==> config.mk <==
export PLATFORM = asap7
export DESIGN_NAME = cosim_adder_arbiter_flat
export DESIGN_NICKNAME = d
export VERILOG_FILES = /design/src/rtl/cosim_adder_arbiter_if.sv /design/src/rtl/cosim_adder_arbiter.sv /design/src/flat_wrapper.sv
export SDC_FILE = /design/constraint.sdc
export NUM_CORES = 1
export LEC_CHECK = 0
export ABC_AREA = 1
export BUFFER_PORTS_ARGS = -buffer_cell BUFx2_ASAP7_75t_R
export CAP_MARGIN = 25
export CORE_UTILIZATION = 30
export CORNER = BC
export DETAILED_ROUTE_END_ITERATION = 10
export MAX_ROUTING_LAYER = M5
export PLACE_DENSITY = 0.61
export SYNTH_ARGS = -nofsm -noshare
export SYNTH_HDL_FRONTEND = slang
export SYNTH_SLANG_ARGS = --single-unit
==> constraint.sdc <==
# times in ps, capacitances in fF
create_clock -name clock -period 470 [get_ports clock]
set_input_delay 70.5 -clock clock [delete_from_list [all_inputs] [get_ports clock]]
set_output_delay 70.5 -clock clock [all_outputs]
set_load 0.5 [all_outputs]
==> src/rtl/cosim_adder_arbiter_if.sv <==
// Handshake bundle between NREQ requesters, the shared adder arbiter and its result consumer.
interface cosim_adder_arbiter_if #(
    parameter int NREQ = 4,
    parameter int BW   = 2
);
    localparam int IDW = $clog2(NREQ);

    logic [NREQ-1:0]    req_valid;
    logic [NREQ-1:0]    req_a;
    logic [NREQ*BW-1:0] req_b;
    logic [NREQ-1:0]    req_ready;
    logic               rsp_valid;
    logic               rsp_ready;
    logic [IDW-1:0]     rsp_id;
    logic [BW:0]        rsp_c;

    modport master (
        output req_valid, req_a, req_b, rsp_ready,
        input  req_ready, rsp_valid, rsp_id, rsp_c
    );

    modport slave (
        input  req_valid, req_a, req_b, rsp_ready,
        output req_ready, rsp_valid, rsp_id, rsp_c
    );
endinterface

==> src/rtl/cosim_adder_arbiter.sv <==
// Round-robin arbiter sharing one b+a adder among NREQ requesters; results tagged with requester id.
// Optional transfer counter port txn_count enabled by defining COSIM_ADDER_ARB_STATS_EN.
module cosim_adder_arbiter #(
    parameter int NREQ = 4,
    parameter int BW   = 2
) (
    input  logic                  clock,
    input  logic                  reset,
    cosim_adder_arbiter_if.slave  bus,
    output logic                  busy
`ifdef COSIM_ADDER_ARB_STATS_EN
    ,
    output logic [15:0]           txn_count
`endif
);
    localparam int IDW = $clog2(NREQ);

    typedef enum logic [1:0] {
        IDLE = 2'd0,
        CALC = 2'd1,
        HOLD = 2'd2
    } state_t;

    state_t          state_r;
    state_t          next_state_s;
    logic [IDW-1:0]  ptr_r;
    logic [IDW-1:0]  grant_s;
    logic            found_s;
    logic            accept_s;
    logic [NREQ-1:0] req_ready_s;
    logic            a_r;
    logic [BW-1:0]   b_r;
    logic [IDW-1:0]  id_r;
    logic            rsp_valid_r;
    logic [IDW-1:0]  rsp_id_r;
    logic [BW:0]     rsp_c_r;
    logic            busy_r;
    logic [IDW:0]    scan_s;

    // Round-robin scan starting at ptr; the extra sum bit keeps the wrap below NREQ for any NREQ.
    always_comb begin
        grant_s = '0;
        found_s = 1'b0;
        scan_s  = '0;
        for (int k = 0; k < NREQ; k++) begin
            scan_s = {1'b0, ptr_r} + (IDW+1)'(k);
            if (scan_s >= (IDW+1)'(NREQ)) begin
                scan_s = scan_s - (IDW+1)'(NREQ);
            end else begin
                scan_s = scan_s;
            end
            if (!found_s && bus.req_valid[scan_s[IDW-1:0]]) begin
                found_s = 1'b1;
                grant_s = scan_s[IDW-1:0];
            end else begin
                found_s = found_s;
            end
        end
    end

    // FSM state register.
    always_ff @(posedge clock or posedge reset) begin
        if (reset) begin
            state_r <= IDLE;
        end else begin
            state_r <= next_state_s;
        end
    end

    // FSM next state and the combinational one-hot accept, which is held low during reset.
    always_comb begin
        next_state_s = state_r;
        accept_s     = 1'b0;
        req_ready_s  = '0;
        case (state_r)
            IDLE: begin
                if (found_s && !reset) begin
                    accept_s     = 1'b1;
                    req_ready_s  = {{(NREQ-1){1'b0}}, 1'b1} << grant_s;
                    next_state_s = CALC;
                end else begin
                    next_state_s = IDLE;
                end
            end
            CALC: next_state_s = HOLD;
            HOLD: begin
                if (bus.rsp_ready) begin
                    next_state_s = IDLE;
                end else begin
                    next_state_s = HOLD;
                end
            end
            default: next_state_s = IDLE;
        endcase
    end

    // Operand capture, adder result, pointer advance and busy flag.
    always_ff @(posedge clock or posedge reset) begin
        if (reset) begin
            ptr_r       <= '0;
            a_r         <= 1'b0;
            b_r         <= '0;
            id_r        <= '0;
            rsp_valid_r <= 1'b0;
            rsp_id_r    <= '0;
            rsp_c_r     <= '0;
            busy_r      <= 1'b0;
        end else begin
            busy_r <= (next_state_s != IDLE);
            case (state_r)
                IDLE: begin
                    if (accept_s) begin
                        a_r  <= bus.req_a[grant_s];
                        b_r  <= bus.req_b[int'(grant_s)*BW +: BW];
                        id_r <= grant_s;
                    end
                end
                CALC: begin
                    rsp_c_r     <= {1'b0, b_r} + {{BW{1'b0}}, a_r};
                    rsp_id_r    <= id_r;
                    rsp_valid_r <= 1'b1;
                end
                HOLD: begin
                    if (bus.rsp_ready) begin
                        rsp_valid_r <= 1'b0;
                        ptr_r       <= (id_r == IDW'(NREQ-1)) ? '0 : id_r + IDW'(1);
                    end
                end
                default: rsp_valid_r <= 1'b0;
            endcase
        end
    end

`ifdef COSIM_ADDER_ARB_STATS_EN
    logic [15:0] txn_count_r;

    // Completed result transfers, wrapping naturally at 16 bits.
    always_ff @(posedge clock or posedge reset) begin
        if (reset) begin
            txn_count_r <= 16'd0;
        end else if (state_r == HOLD && bus.rsp_ready) begin
            txn_count_r <= txn_count_r + 16'd1;
        end
    end

    assign txn_count = txn_count_r;
`endif

    assign bus.req_ready = req_ready_s;
    assign bus.rsp_valid = rsp_valid_r;
    assign bus.rsp_id    = rsp_id_r;
    assign bus.rsp_c     = rsp_c_r;
    assign busy          = busy_r;
endmodule
==> src/flat_wrapper.sv <==
// flat-port wrapper written by rule: the top's interface ports become plain ports
module cosim_adder_arbiter_flat 
#(
    parameter int NREQ = 4,
    parameter int BW   = 2
)
  (clock, reset, busy, bus_req_valid, bus_req_a, bus_req_b, bus_rsp_ready, bus_req_ready, bus_rsp_valid, bus_rsp_id, bus_rsp_c);
  cosim_adder_arbiter_if #(.NREQ(NREQ), .BW(BW)) bus_i ();
  input  logic clock;
  input  logic reset;
  output logic busy;
  input wire logic [$bits(bus_i.req_valid)-1:0] bus_req_valid;
  input wire logic [$bits(bus_i.req_a)-1:0] bus_req_a;
  input wire logic [$bits(bus_i.req_b)-1:0] bus_req_b;
  input wire logic [$bits(bus_i.rsp_ready)-1:0] bus_rsp_ready;
  output wire logic [$bits(bus_i.req_ready)-1:0] bus_req_ready;
  output wire logic [$bits(bus_i.rsp_valid)-1:0] bus_rsp_valid;
  output wire logic [$bits(bus_i.rsp_id)-1:0] bus_rsp_id;
  output wire logic [$bits(bus_i.rsp_c)-1:0] bus_rsp_c;
  assign bus_i.req_valid = bus_req_valid;
  assign bus_i.req_a = bus_req_a;
  assign bus_i.req_b = bus_req_b;
  assign bus_i.rsp_ready = bus_rsp_ready;
  assign bus_req_ready = bus_i.req_ready;
  assign bus_rsp_valid = bus_i.rsp_valid;
  assign bus_rsp_id = bus_i.rsp_id;
  assign bus_rsp_c = bus_i.rsp_c;
  cosim_adder_arbiter #(.NREQ(NREQ), .BW(BW)) u_core (.clock(clock), .reset(reset), .bus(bus_i), .busy(busy));
endmodule
Word level (Yosys, flattened, before mapping)
Cells that the tools add are included.
- input port bits: 19
- word-level logic and storage cells: 79
- output and inout port bits: 11
- register bits: 16
- $lt $le $gt $ge: 9
- reduce and logical (&&, ||, !) cells: 13
- multiplexer cells: 32
- bitwise logic cells: 1
- shift-type cells: 2
- equality and inequality tests: 4
- add/subtract/negate cells: 9
- operators by type and width (cell ; number):
    2-bit 2-to-1 mux ; 10
    2-bit by 3-bit less-than comparator with 1-bit output (second input constant) ; 5
    1-bit 2-to-1 mux ; 13
    1-bit binary-select mux with 2-bit select ; 5
    3-bit >= comparator (second input constant) ; 3
    4-bit 2-to-1 mux ; 2
    8-bit by 4-bit variable part select with 2-bit output ; 1
    2-bit by 1-bit subtractor with 2-bit output (second input constant) ; 4
    2-bit by 2-bit adder with 3-bit output (second input constant) ; 2
    2-bit case mux with 3 select lines ; 1
    2-bit AND reduction ; 3
    2-bit equality test (second input constant) ; 2
    1-bit logical AND ; 4
    1-bit zero test ; 4
    1-bit by 2-bit << shifter with 4-bit output (first input constant) ; 1
    2-bit by 1-bit adder with 3-bit output ; 1
    2-bit by 1-bit adder with 3-bit output (second input constant) ; 1
    2-bit by 3-bit >= comparator with 1-bit output (second input constant) ; 1
    1-bit case mux with 3 select lines ; 1
    2-bit by 1-bit adder with 2-bit output (second input constant) ; 1
    2-bit by 1-bit equality test with 1-bit output (second input constant) ; 1
    2-bit zero test ; 1
    2-bit != test (second input constant) ; 1
    2-bit nonzero test ; 1
    1-bit inverter ; 1

Longest topological paths before layout
Gate-level depths: netlist of run 1.
- depth after elaboration: 18
- gate-level depth with buffers: 12
- gate-level depth less buffers: 11

Worst setup path before layout of run 1
OpenSTA, ideal clock, no wires.
- path kind: in2out
- from: input port reset
- to: output port bus_req_ready[0]
- stages: 7
- arrival time: 208.9 ps
- path buffers: 1
- slack: 190.6 ps
- data required time: 399.5 ps
- cells stage by stage: INVx1 > AND3x1 > AND2x2 > BUFx6f > INVx3 > NOR2x2 > AND2x2
- cells in the longest elaborated chain, start to end: 4
- ends and longest elaborated chain (element ; RTL line ; text):
    start, declared ; flat_wrapper.sv:10 ; input logic reset;
    1-bit zero test (no source line) ; n/a ;
    1-bit logical AND ; cosim_adder_arbiter.sv:77 ; if (found_s && !reset) begin
    4-bit 2-to-1 mux ; cosim_adder_arbiter.sv:77 ;
    4-bit 2-to-1 mux ; cosim_adder_arbiter.sv:75 ; case (state_r)
    end, declared ; flat_wrapper.sv:16 ; output wire logic [$bits(bus_i.req_ready)-1:0] bus_req_ready;
No other way between the ends.

Final worst setup path of run 1
- from: register u_core.ptr_r[0]
- to: output port bus_req_ready[2]
- cells in the longest elaborated chain, start to end: 17
- elaborated cells on any way between the ends: 41
- classes of those cells: add/sub (7); order compare (4); shift (1); mux (22); reduce/logical (7)
- ends and longest elaborated chain (element ; RTL line ; text):
    start, declared ; cosim_adder_arbiter.sv:26 ; logic [IDW-1:0] ptr_r;
    start signal, assigned ; cosim_adder_arbiter.sv:126 ; ptr_r <= (id_r == IDW'(NREQ-1)) ? '0 : id_r + IDW'(1);
    branches (longest 15 deep; another with 2-bit by 1-bit adder with 3-bit output) ; n/a ;
    4-bit 2-to-1 mux * ; cosim_adder_arbiter.sv:77 ;
    4-bit 2-to-1 mux * ; cosim_adder_arbiter.sv:75 ;
Every way passes the cells marked *. The select of a mux whose other input is x is not followed.

==> out/metrics.cfg, run 1 <==
[status]
outcome=completed

[clock_network]
root_buffer=BUFx2
cts_made_buffers=3
clockBufferDepth=2
cts_tree=built
post-cts-setup-buffers=0
cts_hold_repair.buffers=0
worstSkewPairLatency_ps=33
cts_sinks=16
cts_resized=0
clk_pin_slew_ps=22
cts.htree.levels=1

[timing]
fmax_ghz=2.54
finalCriticalPeriod_ps=393
whs_ps=39.6
setup_violations=0
finalSetupTns_ps=0
worst_pin_slew_ps=136
finalCritPeriodShare=0.837
hold_viol=0
finalClockSkew_ps=2.84
max_slew_margin=0.574
slew_viol_final=0
rsz0062_at_grt=no

[critical_path]
r2r_end=u_core.b_r[1]
cp_slowest_stage_delay_ps=98
critPathLaunchType=flop
worstSetupPathType=flop to primary output
slowest_stage=DFFASRHQNx1
worst-path-stages=9
cp.required_ps=400
reg2reg_slack_ps=177
rr_worst_depth=10
crit_buf_inv=3
critPathTopFamily=flip-flops
arrival_ps=323
worstSetupEndpointType=primary output
cp_max_fo=15
path_cells=XOR2x2, OAI21x1, NAND3x1, NAND2x2, INVx4, NOR2x2, INVx2, AND3x2, BUFx2
reg2reg_from=u_core.ptr_r[0]

[global_routing]
grtUsageTotal=0.0560
grt_max_degree=18
first_global_vias=1383
gr-total-overflow=0
grt_pass1_wl_um=576

[synthesis]
synth_cell_type_count=29
synth.avg_cell_area_um2=0.126
synth_compound_area_frac=0.211
seq_area_frac_synth=0.301
synth_async_sr_flop_share=1.00
synth_fa_ha_area_frac=0
synth_cells=160
ys_warn_count=1
synth_comb_area_leader=simple AND/OR/NAND/NOR gates
synth_seq_cells=16
synthXorXnorAreaFrac=0.0159
synth-simple-area-share=0.377
synth_ff_type=DFFASRHQNx1
netlist_area_um2=20.1

[layout]
drive_gt1_frac=0.314
final_util=0.370
area_growth_pct=21.2
layout.nets=224
fin_area_um2=24.4
diodes=0

[power]
p_leak_nw=12.4
p_comb_frac=0.703
clockPowerShare=0.067
power_switching_share=0.511
ir_drop_v=0.00368
power_density_nw_per_um2=21400
p_sw_uw=267
seq_power_share=0.230
internal_power_uw=256

[floorplanning]
core_um2=66.0
die-width_um=10.2
start_util=0.305
fp.dieArea_um2=104
pin_count=30
num_rows=30
die_h_um=10.2

[flow_run]
drv_cap=0

[routing]
vias_per_cell=5.19
wl_m3_um=166
drc=0
antenna_left=0
num_vias=1370
firstDrtPassIters=3
wl_per_cell_um=1.24
m2_length_um=121
m4WireLength_um=20
wirelength_um=327
drtIter0Drc=8

[hold_path]
hold_path.startpoint=u_core.bus.rsp_c[1]
hold_end=u_core.bus.rsp_c[1]
hp-class=flop to flop
hold_path_depth=1

[place]
dpl.hpwl_um=286
gp_congestion=0.531
port_buffers=29
placed_area_um2=24.0

-- worst reg2reg max path: cells and delay by family, from the launching register on --
| kind | cells | stage delay [ps] |
|---|---|---|
| AO/OA/AOI/OAI | 2 | 36 |
| buffers and inverters | 2 | 45 |
| flip-flops | 1 | 95 |
| AND/OR/NAND/NOR | 6 | 104 |
-- worst max-delay path by stage --
stage | startpoint | to | slack [ps]
after global placement | u_core.ptr_r[0] | bus_req_ready[2] | 120
after detailed placement | u_core.ptr_r[0] | bus_req_ready[2] | 118
after CTS | u_core.ptr_r[0] | bus_req_ready[2] | 78
after floorplan | reset | bus_req_ready[0] | 191
final | u_core.ptr_r[0] | bus_req_ready[2] | 77
after global routing | u_core.ptr_r[0] | bus_req_ready[2] | 67
-- metrics by stage --
stage / instances / setup slack, ps / total power, mW
6_report: 264 / 76.7 / 0.522
3_3_place_gp: 260 / 120 / 0.491
4_1_cts: 264 / 78.3 / 0.527
3_5_place_dp: 260 / 118 / 0.493
2_1_floorplan: 175 / 191 / 0.462
5_1_grt: 264 / 66.7 / 0.548
-- power groups by stage --
stage / Clock [mW] / Sequential (mW) / Combinational, mW
after floorplan: 0 / 0.105 / 0.357
after global placement: 0 / 0.122 / 0.369
after detailed placement: 0 / 0.122 / 0.370
after CTS: 0.0349 / 0.121 / 0.371
after global routing: 0.0361 / 0.123 / 0.389
final: 0.0347 / 0.120 / 0.367
-- placed cells by master, fill, tap and decap left out, drive strengths merged --
master | Yosys | layout
OAI21 | 14 | 14
AOI21 | 9 | 9
DFFASRHQN | 16 | 16
BUF | 4 | 33
NAND2 | 26 | 26
TIEHI | 1 | 16
NOR3 | 1 | 1
OA22 | 1 | 1
AND3 | 8 | 8
OA21 | 5 | 5
OR4 | 1 | 1
XOR2 | 2 | 2
NOR2 | 25 | 25
AND2 | 7 | 7
AO21 | 7 | 7
NAND3 | 5 | 5
OAI22 | 2 | 2
INV | 25 | 25
OR2 | 1 | 1
-- cell type report --
cell class / instances / area (µm²)
clock buffer: 4 / 0.394
fill: 345 / 41.6
inverter: 25 / 1.24
multi-input combinational: 114 / 12.1
sequential: 16 / 6.07
tap: 60 / 1.75
tie: 16 / 0.700
timing repair buffer: 29 / 2.11
-- cell families after synthesis --
group	after synthesis
other	1
DFF	16
buffers and inverters	29
and+or+nand+nor	74
AOI/OAI and AO/OA	38
xor gates and xnor gates	2
-- registers in the layout, summed over array words and instances (netlist names) --
signal and cells:
u_core.bus.rsp_c 3, u_core.b_r 2, u_core.bus.rsp_id 2, u_core.id_r 2, u_core.ptr_r 2, u_core.state_r 2
u_core.a_r 1, u_core.bus.rsp_valid 1, u_core.busy 1
-- per-layer routing --
layer  vias up  part of all wire  track usage
M1         578                 -            -
M2         725              0.37       0.0856
M3          46              0.51       0.0910
M4          21             0.061       0.0133
M5           0             0.055       0.0189
M6           0                 0            -
M7           -                 0            -
-- synthesized netlist by cell type, types with 2 or more instances --
library cell   n  area, µm²
DFFASRHQNx1   16       6.07
AO21x1         7      0.612
INVx1         21      0.919
NOR2x1        20       1.75
OA21x2         5      0.510
BUFx6f         2      0.292
XOR2x2         2      0.321
NAND2x1       21       1.84
OAI21x1       14       1.63
NAND3x1        5      0.802
AND3x1         7      0.612
AND2x2         6      0.525
NOR2x2         5      0.729
NAND2x2        5      0.729
AOI21x1        9       1.05
OAI22x1        2      0.292
No activity file was read; power rests on OpenSTA's default activity.
==> run 2: changes to the inputs <==
clock period = 410 ps   (was 470 ps; I/O delays follow)
==> run 2 against run 1 <==
Non-clock buffer count increased by 2. Combinational power is 16% higher. Via count up 0.22%. Die area stayed put. First-iteration DRC count rose to 2.5 times the previous value. Core utilization is the same. Global-route usage shrank 0.12 points. Sequential share of layout area stayed put. Clock power decreased by 24%. Sequential cell count stayed put. Critical path depth unchanged. Register-to-register slack worse by 46 ps. Largest cell class unchanged.
==> out/metrics.cfg, run 2 (same netlist as run 1, synthesis figures left out) <==
[timing]
finalSetupTns_ps=0
rsz0062_at_grt=no
finalCritPeriodShare=0.898
hold_viol=0
slew_viol_final=0
fmax_ghz=2.72
finalCriticalPeriod_ps=368
worst_pin_slew_ps=112
finalClockSkew_ps=1.88
setup_violations=0
max_slew_margin=0.649

[critical_path]
reg2reg_slack_ps=131
cp.required_ps=349
arrival_ps=307
r2r_end=u_core.b_r[1]
critPathLaunchType=flop
cp_max_fo=12
worstSetupEndpointType=primary output
worstSetupPathType=flop to primary output
critPathLaunch=u_core.ptr_r[0]
reg2reg_from=u_core.ptr_r[0]
rr_worst_depth=10

[clock_network]
cts_sinks=16
root_buffer=BUFx2
post-cts-setup-buffers=0
worstSkewPairLatency_ps=31
cts_tree=built
clk_pin_slew_ps=18
cts_resized=0
clockBufferDepth=2
cts_hold_repair.buffers=0
cts.htree.levels=1
cts_made_buffers=3

[place]
port_buffers=29
gp_congestion=0.523
placed_area_um2=24.2
dpl.hpwl_um=280

[routing]
firstDrtPassIters=2
wirelength_um=319
antenna_left=0
drc=0
m4WireLength_um=23
wl_per_cell_um=1.20
wl_m3_um=156
m2_length_um=120
drtIter0Drc=20
vias_per_cell=5.18
num_vias=1373

[power]
ir_drop_v=0.00420
clockPowerShare=0.045
power_density_nw_per_um2=24100
total_power_uw=587
seq_power_share=0.230
p_comb_frac=0.724
p_leak_nw=12.4
p_sw_uw=304
power_switching_share=0.517
internal_power_uw=283

[layout]
area_growth_pct=21.2
drive_gt1_frac=0.317
layout_common_cells=BUFx2, INVx1, NAND2x1, NOR2x1
final_common_cell=BUFx2
layout.nets=226
fin_area_um2=24.4
largest_reg_flops=3
diodes=0
fillCellCount=344

[global_routing]
grtUsageTotal=0.0547
grt_max_degree=18
gr-total-overflow=0
grt_pass1_wl_um=563
first_global_vias=1366

[floorplanning]
die_h_um=10.2
pin_count=30
die-width_um=10.2
core_um2=66.0
start_util=0.305
fp.dieArea_um2=104
num_rows=30

[hold_path]
hold_path.startpoint=u_core.bus.rsp_c[1]
hold_end=u_core.bus.rsp_c[1]
hold_path_depth=1
hp-class=flop to flop

[flow_run]
drv_cap=0

[status]
outcome=completed

run 2: cell count changes in the layout (fill, tap and decap cells not counted):
cell   before  now
BUFx3       0    2
BUFx8       1    0
run 2: area by class of cell:
type	instances	area, µm²	share of cell area
well taps	60	1.75	0.0717
flip-flops and latches	16	6.07	0.249
clock buffers	3	0.219	0.00896
multi-input cells	114	12.1	0.498
repair buffers	31	2.29	0.0938
inverters	25	1.24	0.0508
tie cells	16	0.700	0.0287
run 2: worst max path at each step:
stage                  endpoint  slack, ps  depth (start not counted)
6_report       bus_req_ready[2]         42                          9
5_1_grt        bus_req_ready[2]         31                          9
4_1_cts        bus_req_ready[2]         42                          9
3_5_place_dp   bus_req_ready[2]         80                          9
3_3_place_gp   bus_req_ready[2]         81                          9
2_1_floorplan  bus_req_ready[2]        146                          9
run 2: routing by layer:
layer,global-route usage,up-vias,part of all wire
M4,0.0133,23,0.072
M6,-,0,0
M3,0.0870,54,0.49
M2,0.0850,715,0.38
M7,-,-,0
M5,0.0193,0,0.056
M1,-,581,-
run 2: power by group through the flow:
stage	clock network, mW	registers [mW]	logic [mW]
2_1_floorplan	0	0.121	0.409
3_3_place_gp	0	0.137	0.428
3_5_place_dp	0	0.137	0.429
4_1_cts	0.0272	0.136	0.430
5_1_grt	0.0286	0.138	0.449
6_report	0.0265	0.135	0.426
run 2: per-stage QoR:
stage,setup WS [ps],std cells,hold WS (ps),utilization
finish,41.7,265,39.4,0.370
CTS,42.0,265,39.4,0.370
floorplan,146,175,37.9,-
detailed placement,80.1,262,39.1,0.366
global route,31.5,265,41.0,0.370
global placement,81.4,262,39.3,0.366
run 2: critical path, stage by stage, from the launching register on:
cell and delay, ps:
DFFASRHQNx1 88, XOR2x2 46, OAI21x1 17, NAND3x1 30, NAND2x2 19, INVx4 15, NOR2x2 14, INVx2 7
AND3x2 20, BUFx2 13
==> run 3: changes to the inputs <==
ABC_AREA = default   (was 1)
PLACE_DENSITY = 0.62   (was 0.61)
==> run 3 against run 2 <==
First-iteration DRC count increased by 30%. Clock skew about the same. Non-clock buffer count decreased by 1. Wire length decreased by 4.7%. Global-route usage increased by 0.27 points. Critical path type unchanged. Area after synthesis decreased by 17%. Cell area decreased by 16%. Critical endpoint unchanged.
==> out/metrics.cfg, run 3 <==
[status]
outcome=completed

[synthesis]
netlist_area_um2=16.7
synthXorXnorAreaFrac=0.0192
synthDominantCellAreaShare=0.364
synth_seq_cells=16
synth_comb_area_leader=compound AO/OA/AOI/OAI gates
synth_fa_ha_area_frac=0
seq_area_frac_synth=0.364
synth.largest_area_cell=DFFASRHQNx1
synth_cell_type_count=28
synth.most_common_cell=INVx1
synth.avg_cell_area_um2=0.136
synth_compound_area_frac=0.318
synth_cells=123
synthTopCellsByCount=INVx1, DFFASRHQNx1, OA21x2, NAND2x1, AO21x1
synth_ff_type=DFFASRHQNx1
synth_async_sr_flop_share=1.00
synth-simple-area-share=0.179
synth.area.top_cells=DFFASRHQNx1, OA21x2, INVx1, NAND2x1, AOI221x1
ys_warn_count=1

[layout]
largest_reg_flops=3
drive_gt1_frac=0.382
fin_area_um2=20.5
layout.nets=186
final_common_cell=BUFx2
area_growth_pct=23.1
fillCellCount=286
layout_common_cells=BUFx2, INVx1, DFFASRHQNx1, TIEHIx1, OA21x2
diodes=0

[critical_path]
critPathLaunch=u_core.ptr_r[1]
cp_slowest_stage_delay_ps=63
crit_buf_inv=1
worstSetupPathType=flop to primary output
slowest_stage=DFFASRHQNx1
reg2reg_from=u_core.ptr_r[1]
path_cells=OA21x2, OA211x2, AO21x1, NOR2x1, BUFx2
cp.required_ps=349
worstSetupEndpointType=primary output
cp_max_fo=9
critPathLaunchType=flop
arrival_ps=213
critPathTopFamily=compound AO/OA/AOI/OAI gates

[place]
port_buffers=29
gp_congestion=0.569
dpl.hpwl_um=241
placed_area_um2=20.3

[timing]
slew_viol_final=0
finalSetupTns_ps=0
worst_pin_slew_ps=56.9
finalCriticalPeriod_ps=275
setup_violations=0
finalCritPeriodShare=0.670
fmax_ghz=3.64
max_slew_margin=0.822
finalClockSkew_ps=1.88
hold_viol=0
rsz0062_at_grt=no

[routing]
vias_per_cell=5.23
wirelength_um=304
firstDrtPassIters=2
wl_per_cell_um=1.39
num_vias=1145
drtIter0Drc=26
antenna_left=0
drc=0

[clock_network]
cts.htree.levels=1
cts_tree=built
cts_made_buffers=3
post-cts-setup-buffers=0
cts_resized=0
root_buffer=BUFx2
worstSkewPairLatency_ps=31
cts_sinks=16
cts_hold_repair.buffers=0
clk_pin_slew_ps=20
clockBufferDepth=2

[power]
p_leak_nw=9.01
power_density_nw_per_um2=15800
ir_drop_v=0.00236

[global_routing]
m3_usage=0.0717
grtUsageTotal=0.0575
top_usage_layer=M2
grt_use_m4=0.0213
gr-total-overflow=0
first_global_vias=1094
grt_pass1_wl_um=498
grt_max_degree=18
m2_usage=0.114

[floorplanning]
core_um2=53.9
die_h_um=9.46
start_util=0.309
fp.dieArea_um2=89.4
num_rows=27
die-width_um=9.46
pin_count=30

[hold_path]
hp-class=primary input to flop
hold_path.startpoint=bus_req_a[1]

[flow_run]
drv_cap=0

run 3: changes by cell type after synthesis, moves of 3 or more:
cell	before	now
AND3x1	7	2
AOI211x1	0	3
AOI21x1	9	2
AOI221x1	0	4
BUFx6f	2	5
INVx1	21	25
NAND2x1	21	10
NAND2x2	5	0
NAND3x1	5	0
NOR2x1	20	6
NOR2x2	5	0
OA21x2	5	12
OAI21x1	14	0
OR3x1	0	3
run 3: worst paths after layout:
kind                                         to  slack [ps]  cells after the start
setup reg to reg                     u_core.a_r         201                      5
setup / recovery               bus_req_ready[2]         135                      5
hold reg to reg             u_core.bus.rsp_c[1]          48                      2
hold / removal                       u_core.a_r          43                      3
max in group asynchronous  u_core.bus.rsp_valid         351                      3
min in group asynchronous  u_core.bus.rsp_id[1]          45                      3
run 3: power by group:
group          leakage (nW)  switching (mW)  internal (mW)
logic                  7.02          0.0846         0.0939
clock network         0.130          0.0176         0.0100
registers              1.86          0.0242         0.0945
total                  9.01           0.126          0.198
run 3: cell type report:
type	count	area (µm²)	area share
clock buffer	3	0.219	0.0107
tap	54	1.57	0.0767
timing repair buffer	30	2.20	0.107
inverter	26	1.15	0.0561
sequential	16	6.07	0.295
tie	16	0.700	0.0341
multi-input combinational	74	8.62	0.420
run 3: cells by family (layout without fill, tap and decap cells):
group           count (synthesis)  after routing
compound gates                 41             41
buf+inv                        32             59
simple gates                   31             31
flops                          16             16
xor+xnor                        2              2
other cells                     1             16
run 3: layer usage:
metal	up-vias	routed length (µm)
M1	478	-
M7	-	0
M4	3	30
M5	0	2
M3	47	124
M2	617	147
M6	0	0
run 3: tightest hold or removal path: cells and delay by family:
family | cells | cell delay, ps
compound gates | 2 | 15
buf+inv | 1 | 11
run 3: metrics by stage:
step | hold WS [ps] | worst slack [ps] | power [mW] | std cells | util
5_1_grt | 41.9 | 128 | 0.339 | 219 | 0.381
4_1_cts | 42.9 | 133 | 0.328 | 219 | 0.381
3_5_place_dp | 47.9 | 148 | 0.301 | 216 | 0.377
2_1_floorplan | 46.7 | 172 | 0.279 | 138 | -
3_3_place_gp | 47.9 | 150 | 0.300 | 216 | 0.377
6_report | 43.1 | 135 | 0.325 | 219 | 0.381
